**config.mk**
```make
export PLATFORM = ihp-sg13g2
export DESIGN_NAME = alu_exec_stage_flat
export DESIGN_NICKNAME = d
export VERILOG_FILES = /design/src/rtl/alu_pkg.sv /design/src/rtl/alu_exec_stage_if.sv /design/src/rtl/alu_core.sv /design/src/rtl/alu_exec_stage.sv /design/src/flat_wrapper.sv
export SDC_FILE = /design/constraint.sdc
export NUM_CORES = 1
export LEC_CHECK = 0
export BUFFER_PORTS_ARGS = -buffer_cell sg13g2_buf_1
export CORE_MARGIN = 24
export CORE_UTILIZATION = 25
export DETAILED_ROUTE_END_ITERATION = 16
export PLACE_DENSITY_LB_ADDON = 0.25
export SYNTH_ARGS = -nofsm -noshare
export SYNTH_HDL_FRONTEND = slang
export SYNTH_SLANG_ARGS = --single-unit
```
**constraint.sdc**
```tcl
create_clock -name clk -period 5.3 [get_ports clk]
set_clock_uncertainty 0.15 [all_clocks]
set_input_delay 0.265 -clock clk [delete_from_list [all_inputs] [get_ports clk]]
set_output_delay 0.265 -clock clk [all_outputs]
set_load 0.03 [all_outputs]
```
**src/rtl/alu_pkg.sv**
```systemverilog
// Shared definitions for the ALU execute stage: opcodes, op types, CPSR flag
// positions, handshake FSM states and the core result bundle.
package alu_pkg;

    typedef enum logic [3:0] {
        OP_AND = 4'd0,  OP_EOR = 4'd1,  OP_SUB = 4'd2,  OP_RSB = 4'd3,
        OP_ADD = 4'd4,  OP_ADC = 4'd5,  OP_SBC = 4'd6,  OP_RSC = 4'd7,
        OP_TST = 4'd8,  OP_TEQ = 4'd9,  OP_CMP = 4'd10, OP_CMN = 4'd11,
        OP_ORR = 4'd12, OP_MOV = 4'd13, OP_BIC = 4'd14, OP_MVN = 4'd15
    } alu_op_e;

    localparam logic [3:0] TYPE_NOP = 4'd0;
    localparam logic [3:0] TYPE_DP  = 4'd1;
    localparam logic [3:0] TYPE_MUL = 4'd2;

    localparam int CPSR_N = 31;
    localparam int CPSR_Z = 30;
    localparam int CPSR_C = 29;
    localparam int CPSR_V = 28;

    localparam int CTRL_S   = 4;
    localparam int CTRL_SHC = 5;

    typedef enum logic [1:0] {ST_REQ, ST_ACK, ST_WAIT, ST_DONE} state_e;

    typedef struct packed {
        logic [31:0] res;
        logic [31:0] cpsr;
        logic        w;
    } alu_out_t;

    // Compare-class ops always set flags and never write a register
    function automatic logic is_test(alu_op_e op);
        return (op == OP_TST) || (op == OP_TEQ) || (op == OP_CMP) || (op == OP_CMN);
    endfunction

endpackage

```
**src/rtl/alu_exec_stage_if.sv**
```systemverilog
// Decode-side and writeback-side handshake bundle of the execute stage.
// slave = execute stage, master = the environment around it.
interface alu_exec_stage_if #(parameter int WIDTH = 32);
    logic [WIDTH-1:0] dataIn1;
    logic [WIDTH-1:0] dataIn2;
    logic [WIDTH-1:0] dataIn3;
    logic [WIDTH-1:0] dataIn4;
    logic [3:0]       typeIn;
    logic [WIDTH-1:0] srcDstIn;
    logic             readyIn;
    logic             triggerOut;
    logic             triggerIn;
    logic             readyOut;
    logic [WIDTH-1:0] dataOut1;
    logic [WIDTH-1:0] dataOut2;
    logic [WIDTH-1:0] cpsrOut;
    logic             w;
    logic [WIDTH-1:0] srcDstOut;

    modport slave (
        input  dataIn1, dataIn2, dataIn3, dataIn4, typeIn, srcDstIn, readyIn, triggerIn,
        output triggerOut, readyOut, dataOut1, dataOut2, cpsrOut, w, srcDstOut
    );

    modport master (
        output dataIn1, dataIn2, dataIn3, dataIn4, typeIn, srcDstIn, readyIn, triggerIn,
        input  triggerOut, readyOut, dataOut1, dataOut2, cpsrOut, w, srcDstOut
    );
endinterface

```
**src/rtl/alu_core.sv**
```systemverilog
// Combinational ARM data-processing result and NZCV computation.
// Optional multiply support is enabled with the ALU_MUL_EN macro.
module alu_core
    import alu_pkg::*;
(
    input  logic [31:0] a,
    input  logic [31:0] b,
    input  logic [5:0]  ctrl,
    input  logic [31:0] cpsr,
    input  logic [3:0]  typ,
    output alu_out_t    o
);

    alu_op_e     op;
    logic [31:0] x, y, lres, res;
    logic        ci, arith, c, v;
    logic [32:0] sum;
    logic [3:0]  nzcv;
`ifdef ALU_MUL_EN
    logic [31:0] prod;
`endif

    // Every arithmetic op is x + y + ci; subtracts invert one operand and
    // carry in 1 (or CPSR.C), so carry-out is already NOT borrow.
    always_comb begin
        op    = alu_op_e'(ctrl[3:0]);
        x     = a;
        y     = b;
        ci    = 1'b0;
        arith = 1'b1;
        lres  = '0;
        case (op)
            OP_SUB, OP_CMP: begin y = ~b; ci = 1'b1; end
            OP_RSB:         begin x = b; y = ~a; ci = 1'b1; end
            OP_ADD, OP_CMN: ;
            OP_ADC:         ci = cpsr[CPSR_C];
            OP_SBC:         begin y = ~b; ci = cpsr[CPSR_C]; end
            OP_RSC:         begin x = b; y = ~a; ci = cpsr[CPSR_C]; end
            OP_AND, OP_TST: begin arith = 1'b0; lres = a & b; end
            OP_EOR, OP_TEQ: begin arith = 1'b0; lres = a ^ b; end
            OP_ORR:         begin arith = 1'b0; lres = a | b; end
            OP_MOV:         begin arith = 1'b0; lres = b; end
            OP_BIC:         begin arith = 1'b0; lres = a & ~b; end
            OP_MVN:         begin arith = 1'b0; lres = ~b; end
            default:        arith = 1'b0;
        endcase
        sum  = {1'b0, x} + {1'b0, y} + {32'd0, ci};
        res  = arith ? sum[31:0] : lres;
        c    = arith ? sum[32] : ctrl[CTRL_SHC];
        v    = arith ? ((x[31] == y[31]) && (sum[31] != x[31])) : cpsr[CPSR_V];
        nzcv = {res[31], (res == 32'd0), c, v};
    end

`ifdef ALU_MUL_EN
    assign prod = a * b;
`endif

    always_comb begin
        o.res  = '0;
        o.cpsr = cpsr;
        o.w    = 1'b0;
        case (typ)
            TYPE_DP: begin
                o.res = res;
                o.w   = !is_test(op);
                if (ctrl[CTRL_S] || is_test(op))
                    o.cpsr[CPSR_N:CPSR_V] = nzcv;
            end
`ifdef ALU_MUL_EN
            TYPE_MUL: begin
                o.res = prod;
                o.w   = 1'b1;
                if (ctrl[CTRL_S])
                    o.cpsr[CPSR_N:CPSR_Z] = {prod[31], (prod == 32'd0)};
            end
`endif
            default: ;
        endcase
    end

endmodule

```
**src/rtl/alu_exec_stage.sv**
```systemverilog
// AsyncARM execute stage: toggle/ready handshake FSM around alu_core with
// registered writeback outputs. Define ALU_MUL_EN to execute MUL ops.
module alu_exec_stage
    import alu_pkg::*;
#(
    parameter int               WIDTH    = 32,
    parameter logic [WIDTH-1:0] CPSR_RST = '0
) (
    input  logic           clk,
    input  logic           reset,
    alu_exec_stage_if.slave bus
);

    state_e      state;
    logic        trig_copy;
    logic        trig_out_q;
    logic        ready_q;
    logic        w_q;
    logic [31:0] res_q, d2_q, cpsr_q, sd_q;
    alu_out_t    core_o;
    logic        unused_ctrl;

    assign unused_ctrl = ^bus.dataIn3[31:6];

    alu_core u_core (
        .a    (bus.dataIn1),
        .b    (bus.dataIn2),
        .ctrl (bus.dataIn3[5:0]),
        .cpsr (bus.dataIn4),
        .typ  (bus.typeIn),
        .o    (core_o)
    );

    // trig_copy only advances in DONE, so a writeback toggle seen earlier
    // stays pending and releases DONE on its first cycle.
    always_ff @(posedge clk) begin
        if (reset) begin
            state      <= ST_REQ;
            trig_copy  <= bus.triggerIn;
            trig_out_q <= 1'b0;
            ready_q    <= 1'b0;
            w_q        <= 1'b0;
            res_q      <= '0;
            d2_q       <= '0;
            cpsr_q     <= CPSR_RST;
            sd_q       <= '0;
        end else begin
            case (state)
                ST_REQ: begin
                    trig_out_q <= ~trig_out_q;
                    state      <= ST_ACK;
                end
                ST_ACK: begin
                    if (!bus.readyIn)
                        state <= ST_WAIT;
                end
                ST_WAIT: begin
                    if (bus.readyIn) begin
                        res_q   <= core_o.res;
                        cpsr_q  <= core_o.cpsr;
                        w_q     <= core_o.w;
                        d2_q    <= bus.dataIn2;
                        sd_q    <= bus.srcDstIn;
                        ready_q <= 1'b1;
                        state   <= ST_DONE;
                    end
                end
                ST_DONE: begin
                    if (bus.triggerIn != trig_copy) begin
                        trig_copy <= bus.triggerIn;
                        ready_q   <= 1'b0;
                        state     <= ST_REQ;
                    end
                end
                default: state <= ST_REQ;
            endcase
        end
    end

    assign bus.triggerOut = trig_out_q;
    assign bus.readyOut   = ready_q;
    assign bus.dataOut1   = res_q;
    assign bus.dataOut2   = d2_q;
    assign bus.cpsrOut    = cpsr_q;
    assign bus.w          = w_q;
    assign bus.srcDstOut  = sd_q;

endmodule

```
**src/flat_wrapper.sv**
```systemverilog
// flat-port wrapper written by rule: the top's interface ports become plain ports
module alu_exec_stage_flat import alu_pkg::*;
#(
    parameter int               WIDTH    = 32,
    parameter logic [WIDTH-1:0] CPSR_RST = '0
)
  (clk, reset, bus_dataIn1, bus_dataIn2, bus_dataIn3, bus_dataIn4, bus_typeIn, bus_srcDstIn, bus_readyIn, bus_triggerIn, bus_triggerOut, bus_readyOut, bus_dataOut1, bus_dataOut2, bus_cpsrOut, bus_w, bus_srcDstOut);
  alu_exec_stage_if #(.WIDTH(WIDTH)) bus_i ();
  input  logic clk;
  input  logic reset;
  input wire logic [$bits(bus_i.dataIn1)-1:0] bus_dataIn1;
  input wire logic [$bits(bus_i.dataIn2)-1:0] bus_dataIn2;
  input wire logic [$bits(bus_i.dataIn3)-1:0] bus_dataIn3;
  input wire logic [$bits(bus_i.dataIn4)-1:0] bus_dataIn4;
  input wire logic [$bits(bus_i.typeIn)-1:0] bus_typeIn;
  input wire logic [$bits(bus_i.srcDstIn)-1:0] bus_srcDstIn;
  input wire logic [$bits(bus_i.readyIn)-1:0] bus_readyIn;
  input wire logic [$bits(bus_i.triggerIn)-1:0] bus_triggerIn;
  output wire logic [$bits(bus_i.triggerOut)-1:0] bus_triggerOut;
  output wire logic [$bits(bus_i.readyOut)-1:0] bus_readyOut;
  output wire logic [$bits(bus_i.dataOut1)-1:0] bus_dataOut1;
  output wire logic [$bits(bus_i.dataOut2)-1:0] bus_dataOut2;
  output wire logic [$bits(bus_i.cpsrOut)-1:0] bus_cpsrOut;
  output wire logic [$bits(bus_i.w)-1:0] bus_w;
  output wire logic [$bits(bus_i.srcDstOut)-1:0] bus_srcDstOut;
  assign bus_i.dataIn1 = bus_dataIn1;
  assign bus_i.dataIn2 = bus_dataIn2;
  assign bus_i.dataIn3 = bus_dataIn3;
  assign bus_i.dataIn4 = bus_dataIn4;
  assign bus_i.typeIn = bus_typeIn;
  assign bus_i.srcDstIn = bus_srcDstIn;
  assign bus_i.readyIn = bus_readyIn;
  assign bus_i.triggerIn = bus_triggerIn;
  assign bus_triggerOut = bus_i.triggerOut;
  assign bus_readyOut = bus_i.readyOut;
  assign bus_dataOut1 = bus_i.dataOut1;
  assign bus_dataOut2 = bus_i.dataOut2;
  assign bus_cpsrOut = bus_i.cpsrOut;
  assign bus_w = bus_i.w;
  assign bus_srcDstOut = bus_i.srcDstOut;
  alu_exec_stage #(.WIDTH(WIDTH), .CPSR_RST(CPSR_RST)) u_core (.clk(clk), .reset(reset), .bus(bus_i));
endmodule
```
==> results.md, run 1 <==
- In this run, CTS created clock tree buffers numbering 49.
- Measured against the total synthesized area, the mux share comes to 1.40%.
- The count of cells in the finished layout, fillers not included, comes to 2296.
- Cells fill 32.0% of the core in the end.
- The largest net degree at the start of global routing is 17.
- The final hold violation count is 0.
- Setup violations remaining at the end of the flow were counted as 0.
- The commonest register cell after synthesis is sg13g2_dfrbpq_1.
- Derived from the worst setup path, the maximum achievable clock frequency is 0.242 GHz.
- The max-fanout violation count is 1.
- The number of diodes is 0.
- Compared with the post-synthesis result, the final layout area differs by 25.4%.
- The post-layout total power is 3.88 mW.
- The depth of the worst register-to-register path is 10.
- At the end of routability-driven placement, the weighted congestion stood at 0.549.
- The die height is 345 µm.
- In this run, synthesis produced a sequential element count of 134.
- The routed length per placed instance is 32.1 µm.
- The final critical delay including setup and external delays is 4.14 ns.
- The top-area cell type share of the netlist area is 29.8%.
- The first TritonRoute pass finished after 5 iterations.
- The final standard cell area without fillers is 27600 µm².
- The maximum fanout along the worst path is 8.
- After detailed routing, the number of remaining DRC violations is 0.
- Synthesis instantiated 35 different standard cells from the library.
- After Yosys synthesis, and, or, nand and nor cells account for 28.0% of the synthesized area.
- The number of max-capacitance violations reported is 0.
- For this run, the register share of the synthesized area comes to 29.8%.
- The complex-gate fraction of the synthesized area is 24.2%.
- Summing all placed instances gives a cell area of 24300 µm².
- The synthesized area divided by synthesized cell count is 12.2 µm².
- The number of slew-limit violations in the final report was 0.
- The number of cells in the design after placement is 2174.
- The startpoint identified for the worst register-to-register timing path is u_core.state[1].
- The floorplan has 77 rows.
- The wire length on Metal3 is 34300 µm.
- The launching element type of the critical path is a primary input.
- The per-cell via count in the routed design is 6.10.
- The die area is 119000 µm².
- In this run the deepest clock path goes through 3 buffers.
- The flop-to-flop setup slack is 3.31 ns.
- The setup TNS is 0 ns.
- Setup repair after global routing left no endpoint under its margin.
- After layout, the worst setup slack is 1.16 ns.
- The cell count after synthesis came out at 1808.
- The critical path endpoint category is a flip-flop.
- The CTS tree is done.
- In the detailed route, the total length drawn on Metal4 is 3200 µm.
- The H-tree was split into 5 levels.
- IR analysis of the VDD net gives a maximum drop of 3830 µV.
- The clock sink count is 134.
- For the worst-skew pair, the clock arrives at the later sink with an insertion delay of 0.30 ns.
- The clock root buffer is sg13g2_buf_16.
- For this run, the number of Yosys warnings is 1.
- Sorting the synthesized cells by area gives the leading types as sg13g2_dfrbpq_1 (30%), sg13g2_nand2_1 (10%), sg13g2_o21ai_1 (8.5%).
- The detailed-route wire length is 73600 µm.
- By area, the combinational part of the netlist is dominated by simple AND/OR/NAND/NOR gates.
- The worst hold margin is 0.0895 ns.
- The initial detailed-routing violation count is 879.
- The worst reg2reg path endpoint is u_core.bus.dataOut2[16].
- Gates resized during post-CTS repair numbered 0.
- The register area is 6560 µm².
- The initial antenna violation count is 0.
- The final clock period utilization by the worst path is 78.0%.
- The width of the die is 345 µm.
- The port buffer count is 272.
- The type of the worst min-delay path is in2reg.
- The number of fill cells in the layout is 5903.
- The final layout net count is 2460.
- For this design the ratio of total power to cell area is 140 nW/µm².
- For this design the static power due to leakage is 3780 nW.
- In this run the tightest slew margin relative to its limit is 73.2%.
- Across every metal layer, demand over resource in global routing totals 7.86%.
- Of the total synthesized cell area, the portion taken by XOR and XNOR cells is 5.54%.
- The biggest area consumer among synthesized cells is sg13g2_dfrbpq_1.
- The number of well taps is 0.
- The worst setup path startpoint is bus_dataIn3[2].
- The HPWL after detailed placement is 60400 µm.
- The arrival time of data at the critical path endpoint is 4.15 ns.
- The register clock-pin slew on the reported worst setup and hold paths is 0.02 ns.
- The run finished, with violations left.
- Once the floorplan was initialized, standard cells occupied 25.5% of the core.
- The worst setup path is of the in2reg kind.
- The detailed router placed 14000 vias in this run.
- The checks that failed: max-fanout violations.
- The endpoint required time on the critical path is 5.32 ns.
- The via count of the first global-routing pass is 13900.
- The global-route congestion overflow total is 0.
- The uppermost layer routed is Metal5.
- The number of post-CTS setup repair buffers is 0.
- Following the worst setup path forward leads to its endpoint at u_core.bus.cpsrOut[30].
- The first global-routing pass estimated 106000 µm of wire.
- The core area is 86300 µm².
- The area occupied by multi-input gates is 13000 µm².
- The worst slack at placement is 0.903 ns.
- The number of nets with antenna violations after routing is 0.
- The detailed router put a total of 36100 µm of wire on Metal2.
- The fraction of layout cells with a size suffix above 1 is 2.48%.
- The post-synth design cell area is 22000 µm².
- 299 I/O pins were placed.
- The slew at the pin with the worst max-slew slack is 0.671 ns.
==> critical path, cell delays in order <==
cell and delay (ns):
sg13g2_buf_1 0.13, sg13g2_o21ai_1 0.36, sg13g2_nand2_2 0.26, sg13g2_a221oi_1 0.41, sg13g2_nand3_1 0.24, sg13g2_nand2b_1 0.14, sg13g2_a221oi_1 0.44, sg13g2_a221oi_1 0.28
sg13g2_nor2b_2 0.25, sg13g2_xor2_1 0.13, sg13g2_a221oi_1 0.30, sg13g2_nand4_1 0.20, sg13g2_or4_1 0.22, sg13g2_nor4_1 0.19, sg13g2_nand4_1 0.21, sg13g2_a21oi_1 0.11
==> logic make-up (layout without fill, tap and decap cells) <==
group	Yosys count	count (layout)
and+or+nand+nor	745	745
AOI/OAI and AO/OA	535	535
other	1	134
xor gates and xnor gates	84	84
muxes	17	17
DFF	134	134
buffers and inverters	292	647
==> synthesized netlist by cell type, types with 13 or more instances <==
cell / n
sg13g2_and2_1: 32
sg13g2_a21o_1: 32
sg13g2_nor2_1: 130
sg13g2_a221oi_1: 51
sg13g2_o21ai_1: 206
sg13g2_nor4_1: 20
sg13g2_buf_1: 159
sg13g2_a21oi_1: 200
sg13g2_nor2b_1: 35
sg13g2_buf_2: 47
sg13g2_or2_1: 13
sg13g2_inv_1: 55
sg13g2_nand2_1: 309
sg13g2_dfrbpq_1: 134
sg13g2_buf_4: 23
sg13g2_xor2_1: 13
sg13g2_mux2_1: 17
sg13g2_nand2b_1: 33
sg13g2_a22oi_1: 45
sg13g2_xnor2_1: 71
sg13g2_nand3_1: 82
sg13g2_nor3_1: 43
==> layer usage <==
metal,global-route usage (%),vias up
Metal3,13.1,440
Metal1,-,7083
Metal2,18.6,6468
Metal4,0.340,6
Metal5,0,-
==> where the power goes <==
group | switching, mW | internal, mW
combinational | 0.414 | 0.239
clock | 0.470 | 1.34
sequential | 0.00770 | 1.40
==> cells in the final DEF (no fill, tap or decap), types with 45 or more instances in the layout <==
cell type	n
sg13g2_buf_1	468
sg13g2_nand2_1	309
sg13g2_nor2_1	130
sg13g2_dfrbpq_1	134
sg13g2_nand3_1	82
sg13g2_buf_16	49
sg13g2_a21oi_1	200
sg13g2_xnor2_1	71
sg13g2_tiehi	134
sg13g2_inv_1	61
sg13g2_a221oi_1	51
sg13g2_a22oi_1	45
sg13g2_o21ai_1	206
sg13g2_dlygate4sd3_1	67
==> area by class of cell <==
class	instances	share of cell area (%)
timing repair buffer	537	16.3
multi-input combinational	1381	47.2
clock buffer	49	8.04
tie	134	3.52
inverter	55	1.08
clock inverter	6	0.118
sequential	134	23.8
==> state kept, by name (all words and copies together), names as in the netlist <==
signal                 cells
u_core.bus.cpsrOut        32
u_core.bus.dataOut1       32
u_core.bus.dataOut2       32
u_core.bus.readyOut        1
u_core.bus.srcDstOut      32
u_core.bus.triggerOut      1
u_core.bus.w               1
u_core.state               2
u_core.trig_copy           1
==> worst min-delay path by stage <==
stage | depth (start not counted) | from | slack (ns) | end
finish | 4 | bus_dataIn4[31] | 0.09 | u_core.bus.cpsrOut[31]
global route | 3 | bus_dataIn2[30] | 0.006 | u_core.bus.dataOut2[30]
CTS | 4 | bus_dataIn4[31] | 0.01 | u_core.bus.cpsrOut[31]
detailed placement | 2 | u_core.bus.cpsrOut[31] | 0.13 | u_core.bus.cpsrOut[31]
global placement | 2 | u_core.bus.dataOut1[16] | 0.13 | u_core.bus.dataOut1[16]
floorplan | 1 | u_core.trig_copy | 0.16 | u_core.trig_copy
==> what timing repair did <==
action / in CTS / in global routing
endpoints found under the hold margin: 65 / 2
hold buffers: 65 / 2
setup endpoints to repair: 0 / 0
(Power assumes the default switching activity.)
==> run 2: changes to the inputs <==
ABC_AREA = 1   (was not set)
clock period = 4.2 ns   (was 5.3 ns; I/O delays follow)
==> run 2 against run 1 <==
Against the previous run:
- the run still ends with max-fanout violations unresolved
- global-route usage down 0.55 points
- synthesized cell count shrank 24%
- wire length decreased by 27%
- critical endpoint unchanged
==> results.md, run 2 <==
- The number of cells in the design after placement is 1837 (-16%).
- The max-fanout violation count is 1 (unchanged).
- The initial antenna violation count is 0 (unchanged).
- The normalized max-slew margin is 80.2% (+7.0 points).
- The clock network latency to the later pin of the worst-skew pair is 0.37 ns (+0.07 ns).
- The leakage power is 2800 nW (-26%).
- The CTS tree is done.
- The cell-internal power was 3.17 mW (+6.2%).
- The top-area cell type share of the netlist area is 38.9% (+9.1 points).
- The maximum fanout along the worst path was 8 (unchanged).
- The total number of placement rows is 68 (-12%).
- The highest metal layer carrying signal wires in the routed design is Metal5.
- The number of warnings reported in the yosys synthesis log came to 1 (unchanged).
- The register clock-pin slew on the reported worst setup and hold paths is 0.03 ns (about the same).
- The count of different cell masters after synthesis is 32 (-8.6%).
- The CTS buffer count is 49 (unchanged).
- The via count of the first global-routing pass was 11100 (-20%).
- The part of the power in combinational logic came to 15.5% (-1.3 points).
- The total cell area at the placement stage is 20200 µm² (-17%).
- The final layout net count is 2164 (-12%).
- The checks that failed: max-fanout violations.
- The count of TritonRoute iterations in the first routing pass came to 5 (unchanged).
- The number of synthesized register bits is 134 (unchanged).
- The sequential element share of the synthesized area came to 38.9% (+9.1 points).
- The worst stage delay on the critical path is 0.17 ns (-0.27 ns).
- The die height is 308 µm (-11%).
- The slew at the pin with the worst max-slew slack is 0.497 ns (-0.174 ns).
- The routed length per placed instance is 27.0 µm (-16%).
- The Metal2 routed wirelength after detailed routing is 27500 µm (-24%).
- The synthesized area divided by synthesized cell count came to 12.3 µm² (+1.2%).
- The number of diodes is 0 (unchanged).
- The maximum vdd ir drop is 3660 µV (-4.3%).
- The arrival time of data at the critical path endpoint came to 3.94 ns (-0.21 ns).
- The global-route congestion overflow total is 0 (unchanged).
- The number of nets with antenna violations after routing came to 0 (unchanged).
- The endpoint required time on the critical path came to 4.30 ns (-1.02 ns).
- The worst hold margin was 0.0131 ns (-0.0764 ns).
- On the critical path, the stage with the largest delay is an instance of sg13g2_o21ai_1.
- The launching element type of the critical path is a primary input.
- The core area came to 66700 µm² (-23%).
- The total number of H-tree levels is 5 (unchanged).
- The number of buffer and inverter stages on the critical path is 5 (+4).
- The port buffer count was 272 (unchanged).
- The commonest register cell after synthesis is sg13g2_dfrbpq_1.
- The kind of cell with the highest combined delay along the critical path is simple AND/OR/NAND/NOR gates.
- The area growth from synthesis to layout is 38.9%.
- The flow ran to the end, but the final reports show violations.
- The number of well taps is 0 (unchanged).
- The wire length on Metal3 is 25300 µm (-26%).
- The synthesized netlist cell count is 1369 (-24%).
- The final core area utilization is 35.1% (+3.1 points).
- In the layout the commonest cells are sg13g2_buf_1 (428), sg13g2_nand2_1 (226), sg13g2_a21oi_1 (193).
- The largest net degree at the start of global routing is 17 (unchanged).
- The achievable frequency is 0.260 GHz.
- The final hold violation count came to 0 (unchanged).
- The clock sink count is 134 (unchanged).
- The number of setup violations in the final report was 0 (unchanged).
- The final weighted congestion in routability-driven placement is 0.554 (+0.98%).
- The final critical delay including setup and external delays is 3.84 ns.
- The half-perimeter wire length after detailed placement came to 43300 µm (-28%).
- The post-layout total power is 4.08 mW (+5.2%).
- The initial detailed-routing violation count is 536 (-39%).
- The flop-to-flop setup slack is 1.94 ns (-1.37 ns).
- The fraction of power consumed by sequential logic came to 44.1% (+7.7 points).
- The per-cell via count in the routed design is 5.45 (-11%).
- The total via count in the routed design is 10900 (-22%).
- The power density over the cells is 174 nW/µm² (+24%).
- The width of the die came to 308 µm (-11%).
- The count of placed standard cells in the final layout, fillers left out was 2000 (-13%).
- The net load switching power is 0.907 mW (+1.7%).
- Dividing the final minimum period by the clock period gives 91.4%.
- The wire length of the first global-routing pass is 78700 µm (-26%).
- The starting density of the core is 25.3% (-0.23 points).
- The commonest cells after synthesis are sg13g2_nand2_1 (226), sg13g2_a21oi_1 (194), sg13g2_o21ai_1 (188).
- The number of slew-limit violations in the final report was 0 (unchanged).
- Among all cell types in the netlist, the one instantiated most often is sg13g2_nand2_1.
- The post-synth design cell area is 16900 µm² (-23%).
- The fraction of layout cells with a size suffix above 1 came to 4.55% (+2.1 points).
- The number of fill cells in the layout is 4498 (-24%).
- By area the synthesized netlist is led by sg13g2_dfrbpq_1 (39%), sg13g2_a21oi_1 (10%), sg13g2_o21ai_1 (10%).
- The category of the critical setup timing path is in2reg.
- The die area came to 94700 µm² (-20%).
- The power share of the clock group was 40.4% (-6.4 points).
- The cell sitting at the root of the clock tree is a sg13g2_buf_8.
- The switching power share of the total is 22.2% (-0.76 points).
- The detailed-route wire length came to 53900 µm (-27%).
- The critical path endpoint category is a flip-flop.
- The number of buffers on the longest clock path is 3 (unchanged).
- The cell repeated most along the worst path is sg13g2_nand2_2.
- The wire length on Metal4 was 1110 µm (-65%).
- The number of max-capacitance violations reported is 0 (unchanged).
- The number of top-level pins is 299 (unchanged).
- The largest total area in the synthesized netlist belongs to sg13g2_dfrbpq_1.
- The total DRC errors in the routed layout came to 0 (unchanged).
- The worst hold path belongs to the class in2reg.
- The aggregate global-route resource usage is 7.32% (-0.55 points).
- The library cell used most frequently in the layout, excluding fill and tap cells, is sg13g2_buf_1.
- The final standard cell area without fillers is 23400 µm² (-15%).
## run 2: cell count changes after synthesis, moves of 30 or more
cell / previous run / this run
sg13g2_xnor2_1: 71 / 9
sg13g2_inv_1: 55 / 178
sg13g2_a221oi_1: 51 / 21
sg13g2_buf_1: 159 / 76
sg13g2_nand3_1: 82 / 49
sg13g2_buf_2: 47 / 3
sg13g2_nor2_1: 130 / 92
sg13g2_a21o_1: 32 / 1
sg13g2_nand2_1: 309 / 226
## run 2: worst paths after layout
path / startpoint / end / cells after the start
max reg2reg: u_core.state[1] / u_core.bus.cpsrOut[3] / 10
max: bus_dataIn3[3] / u_core.bus.cpsrOut[30] / 44
min: bus_dataIn4[29] / u_core.bus.cpsrOut[29] / 3
min reg2reg: u_core.bus.dataOut1[3] / u_core.bus.dataOut1[3] / 2
## run 2: logic make-up after synthesis
group / synth area share, %
AND/OR/NAND/NOR: 23.5
AO/OA/AOI/OAI: 25.9
buffers and inverters: 9.85
flip-flops: 38.9
XOR/XNOR: 1.72
multiplexers: 0.108
other: 0.0430
## run 2: power groups by stage
stage / Combinational [mW] / Sequential, mW / Clock, mW
4_1_cts: 0.618 / 1.80 / 1.69
3_5_place_dp: 0.558 / 1.81 / 0
6_report: 0.630 / 1.80 / 1.65
3_3_place_gp: 0.553 / 1.81 / 0
2_1_floorplan: 0.344 / 1.85 / 0
5_1_grt: 0.705 / 1.80 / 1.75
## run 2: through the flow
step	worst slack, ns	TNS, ns
after floorplan	0.585	0
after global placement	0.0428	0
after detailed placement	-0.0359	-0.0514
after CTS	0.243	0
after global routing	-0.0537	-0.155
final	0.361	0
## run 2: cell type report
cell class,count,area [µm²],share of cell area [%]
inverters,180,987,4.21
clock inverters,6,32.7,0.139
flip-flops and latches,134,6560,28.0
clock buffers,49,1500,6.42
tie cells,134,973,4.15
multi-input cells,970,8680,37.0
repair buffers,527,4700,20.0
## run 2: worst reg2reg max path, stage by stage (launching register included)
cell and delay [ns]:
sg13g2_dfrbpq_1 0.20, sg13g2_inv_1 0.04, sg13g2_nor3_1 0.40, sg13g2_buf_1 0.26
sg13g2_buf_1 0.19, sg13g2_buf_1 0.18, sg13g2_buf_1 0.17, sg13g2_buf_1 0.17
sg13g2_buf_1 0.19, sg13g2_o21ai_1 0.09, sg13g2_a21oi_1 0.08
## run 2: layer usage
metal	GRT usage, %	up-vias
Metal1	-	5767
Metal5	0	-
Metal4	0.0812	4
Metal2	17.1	4933
Metal3	12.5	192
## run 2: timing repair
item | CTS | global route
endpoints found under the hold margin | 96 | 0
setup buffers | 0 | 14
hold buffers | 95 | 0
gates resized for setup | 0 | 11
setup endpoints to repair | 0 | 8
==> run 3: changes to the inputs <==
ABC_AREA = 0   (was 1)
CORE_MARGIN = 25   (was 24)
==> run 3 against run 2 <==
Against the previous run:
- the flow still finishes with violations (max-fanout violations)
- sequential cell count did not move
- cell area rose by 20%
- register-to-register slack improved by 0.24 ns
- global-route usage rose by 0.46 points
- maximum frequency rose by 6.6%
- critical path depth fell by 24
- first-iteration DRC count rose by 51%
- clock power rose by 39%
- setup slack improved by 0.24 ns
- sequential share of layout area fell by 4.7 points
- core utilization fell by 2.9 points
- critical path type unchanged
- highest routed layer unchanged
==> results.md, run 3 (synthesized netlist as in run 1, its figures left out) <==
- The achievable frequency came to 0.278 GHz (+6.6%).
- The highest-delay cell along the critical path is sg13g2_nor2b_1.
- The count of TritonRoute iterations in the first routing pass is 5 (unchanged).
- The core area is 87300 µm² (+31%).
- The endpoint required time on the critical path is 4.21 ns (-0.09 ns).
- From synthesis to final layout, the design area changed by 27.9%.
- The arrival time of data at the critical path endpoint was 3.62 ns (-0.32 ns).
- The number of diodes is 0 (unchanged).
- The largest net degree at the start of global routing is 17 (unchanged).
- The number of setup violations in the final report is 0 (unchanged).
- The final setup slack of the worst path is 0.598 ns (+0.237 ns).
- The number of well taps was 0 (unchanged).
- The total number of H-tree levels is 5 (unchanged).
- The final reports fail on max-fanout violations.
- The clock network latency to the later pin of the worst-skew pair is 0.29 ns (-0.08 ns).
- The routed length per placed instance is 31.1 µm (+15%).
- The number of fill cells in the layout is 5935 (+32%).
- The number of max-capacitance violations reported is 0 (unchanged).
- The die area is 120000 µm² (+27%).
- The final weighted congestion in routability-driven placement is 0.558 (+0.74%).
- The normalized max-slew margin is 69.5% (-11 points).
- The die height is 347 µm (+13%).
- The leakage power was 3830 nW (+37%).
- In the layout the commonest cells are sg13g2_buf_1 (497), sg13g2_nand2_1 (309), sg13g2_o21ai_1 (206).
- Clock tree synthesis selected as its root buffer the cell sg13g2_buf_16.
- The fraction of layout cells with a size suffix above 1 is 3.19% (-1.4 points).
- The detailed-route wire length is 73000 µm (+35%).
- The depth of the worst register-to-register path is 10 (unchanged).
- The area occupied by multi-input gates was 13000 µm² (+50%).
- The via count of the first global-routing pass was 14300 (+29%).
- The cell depth of the worst hold path is 3 (unchanged).
- The number of nets with antenna violations after routing is 0 (unchanged).
- The aggregate global-route resource usage came to 7.78% (+0.46 points).
- The final clock period utilization by the worst path is 85.8% (-5.7 points).
- The register area is 6560 µm² (unchanged).
- The most critical setup path has its startpoint at bus_dataIn3[1].
- The maximum fanout along the worst path is 8 (unchanged).
- The number of buffers on the longest clock path is 3 (unchanged).
- The signal on the critical path passes through buf_1 -> buf_1 -> nor2b_1 -> a21o_1 -> a221oi_1 -> nor3_1 -> and3_1 -> a221oi_1 -> buf_2 -> a221oi_1 -> buf_2 -> nand3b_1 -> a22oi_1 -> or4_1 -> a221oi_1 -> xnor2_1 -> a221oi_1 -> nand4_1 -> buf_4 -> a21oi_1.
- The CTS buffer count is 49 (unchanged).
- The width of the die came to 347 µm (+13%).
- The category of the critical setup timing path is in2reg.
- The flow ran to the end, but the final reports show violations.
- STA classifies the critical path endpoint as a flip-flop.
- The capture endpoint of the worst hold path is u_core.bus.dataOut2[8].
- The type of the worst min-delay path is in2reg.
- The setup TNS is 0 ns (unchanged).
- The maximum vdd ir drop was 3590 µV (-1.9%).
- The clock sink count was 134 (unchanged).
- The library cell used most frequently in the layout, excluding fill and tap cells, is sg13g2_buf_1.
- The total number of placement rows is 78 (+15%).
- The starting density of the core came to 25.2% (-0.052 points).
- The startpoint identified for the worst register-to-register timing path is u_core.state[1].
- The per-cell via count in the routed design is 6.04 (+11%).
- The slew at the pin with the worst max-slew slack is 0.766 ns (+0.269 ns).
- The number of post-CTS setup repair buffers is 0 (unchanged).
- The total via count in the routed design came to 14200 (+30%).
- The worst stage delay on the critical path is 0.35 ns (+0.18 ns).
- The final hold violation count is 0 (unchanged).
- The global-route congestion overflow total was 0 (unchanged).
- The total DRC errors in the routed layout is 0 (unchanged).
- The final critical delay including setup and external delays is 3.60 ns (-0.237 ns).
- The number of slew-limit violations in the final report is 0 (unchanged).
- The wire length of the first global-routing pass is 108000 µm (+37%).
- The port buffer count is 272 (unchanged).
- TritonCTS built the clock tree.
- The flop-to-flop setup slack came to 2.18 ns (+0.24 ns).
- The register clock-pin slew on the reported worst setup and hold paths is 0.02 ns (about the same).
- Setup repair after global routing left no endpoint under its margin.
- The worst reg2reg path endpoint is u_core.bus.cpsrOut[2].
- The max-fanout violation count is 1 (unchanged).
- The start point of the worst min-delay path is bus_dataIn2[8].
- The final layout net count is 2512 (+16%).
- The initial antenna violation count is 2 (+2).
- The worst slack at placement was 0.320 ns (+0.356 ns).
- The half-perimeter wire length after detailed placement is 60600 µm (+40%).
- The total of cells resized after clock tree synthesis is 0 (unchanged).
- The power density over the cells is 175 nW/µm² (+0.43%).
- The number of top-level pins is 299 (unchanged).
- The worst setup path is launched from a primary input.
- The initial detailed-routing violation count is 811 (+51%).
- The cell repeated most along the worst path is sg13g2_a221oi_1.
run 3: cell count changes in the layout (fill, tap and decap cells not counted), moves of 28 or more:
cell	change
sg13g2_inv_1	-121
sg13g2_nand2_1	+83
sg13g2_buf_1	+69
sg13g2_xnor2_1	+62
sg13g2_nor2_1	+39
sg13g2_buf_16	+33
sg13g2_nand3_1	+33
sg13g2_a21o_1	+31
sg13g2_a221oi_1	+30
sg13g2_and2_1	+28
sg13g2_buf_8	-28
run 3: layout make-up:
| type | count | share of cell area [%] |
|---|---|---|
| clock buffers | 49 | 7.89 |
| clock inverters | 6 | 0.116 |
| flip-flops and latches | 134 | 23.3 |
| inverters | 55 | 1.06 |
| multi-input cells | 1381 | 46.3 |
| repair buffers | 589 | 17.9 |
| tie cells | 134 | 3.45 |
run 3: per-layer routing:
layer	wire length (µm)	vias to the layer above	part of all wire [%]	global-route usage, %
Metal2	36000	6649	49	18.4
Metal5	12	-	0.016	0
Metal3	34900	331	48	13.2
Metal4	2110	2	2.9	0.0626
Metal1	-	7191	-	-
run 3: where the power goes:
group	internal (mW)	switching [mW]
Sequential	1.77	0.00962
Clock	1.69	0.597
Combinational	0.326	0.523
Total	3.79	1.13
run 3: worst max-delay path, delay by kind of cell:
| family | cells | cell delay [ns] |
|---|---|---|
| AO/OA/AOI/OAI | 8 | 1.29 |
| XOR/XNOR | 1 | 0.11 |
| buffers and inverters | 5 | 0.76 |
| AND/OR/NAND/NOR | 6 | 1.21 |
run 3: how the worst max path moves through the flow:
stage,end,depth (start not counted)
global route,u_core.bus.cpsrOut[30],20
finish,u_core.bus.cpsrOut[30],20
floorplan,u_core.bus.cpsrOut[30],22
global placement,u_core.bus.cpsrOut[31],19
detailed placement,u_core.bus.cpsrOut[30],20
CTS,u_core.bus.cpsrOut[30],20
run 3: per-stage QoR:
| step | area [µm²] | std cells | hold WS (ns) | util, % | power, mW |
|---|---|---|---|---|---|
| final | 28200 | 2348 | 0.0283 | 32.3 | 4.92 |
| after floorplan | 23000 | 1941 | 0.157 | - | 2.37 |
| after global routing | 28200 | 2348 | 0.00804 | 32.3 | 5.11 |
| after global placement | 24700 | 2221 | 0.129 | 28.3 | 2.58 |
| after detailed placement | 24700 | 2221 | 0.135 | 28.3 | 2.59 |
| after CTS | 28200 | 2348 | 0.00230 | 32.3 | 4.94 |
run 3: timing repair:
item | 4_1_cts | 5_1_grt
setup endpoints to repair | 0 | 0
endpoints found under the hold margin | 73 | 0
hold buffers | 72 | 0
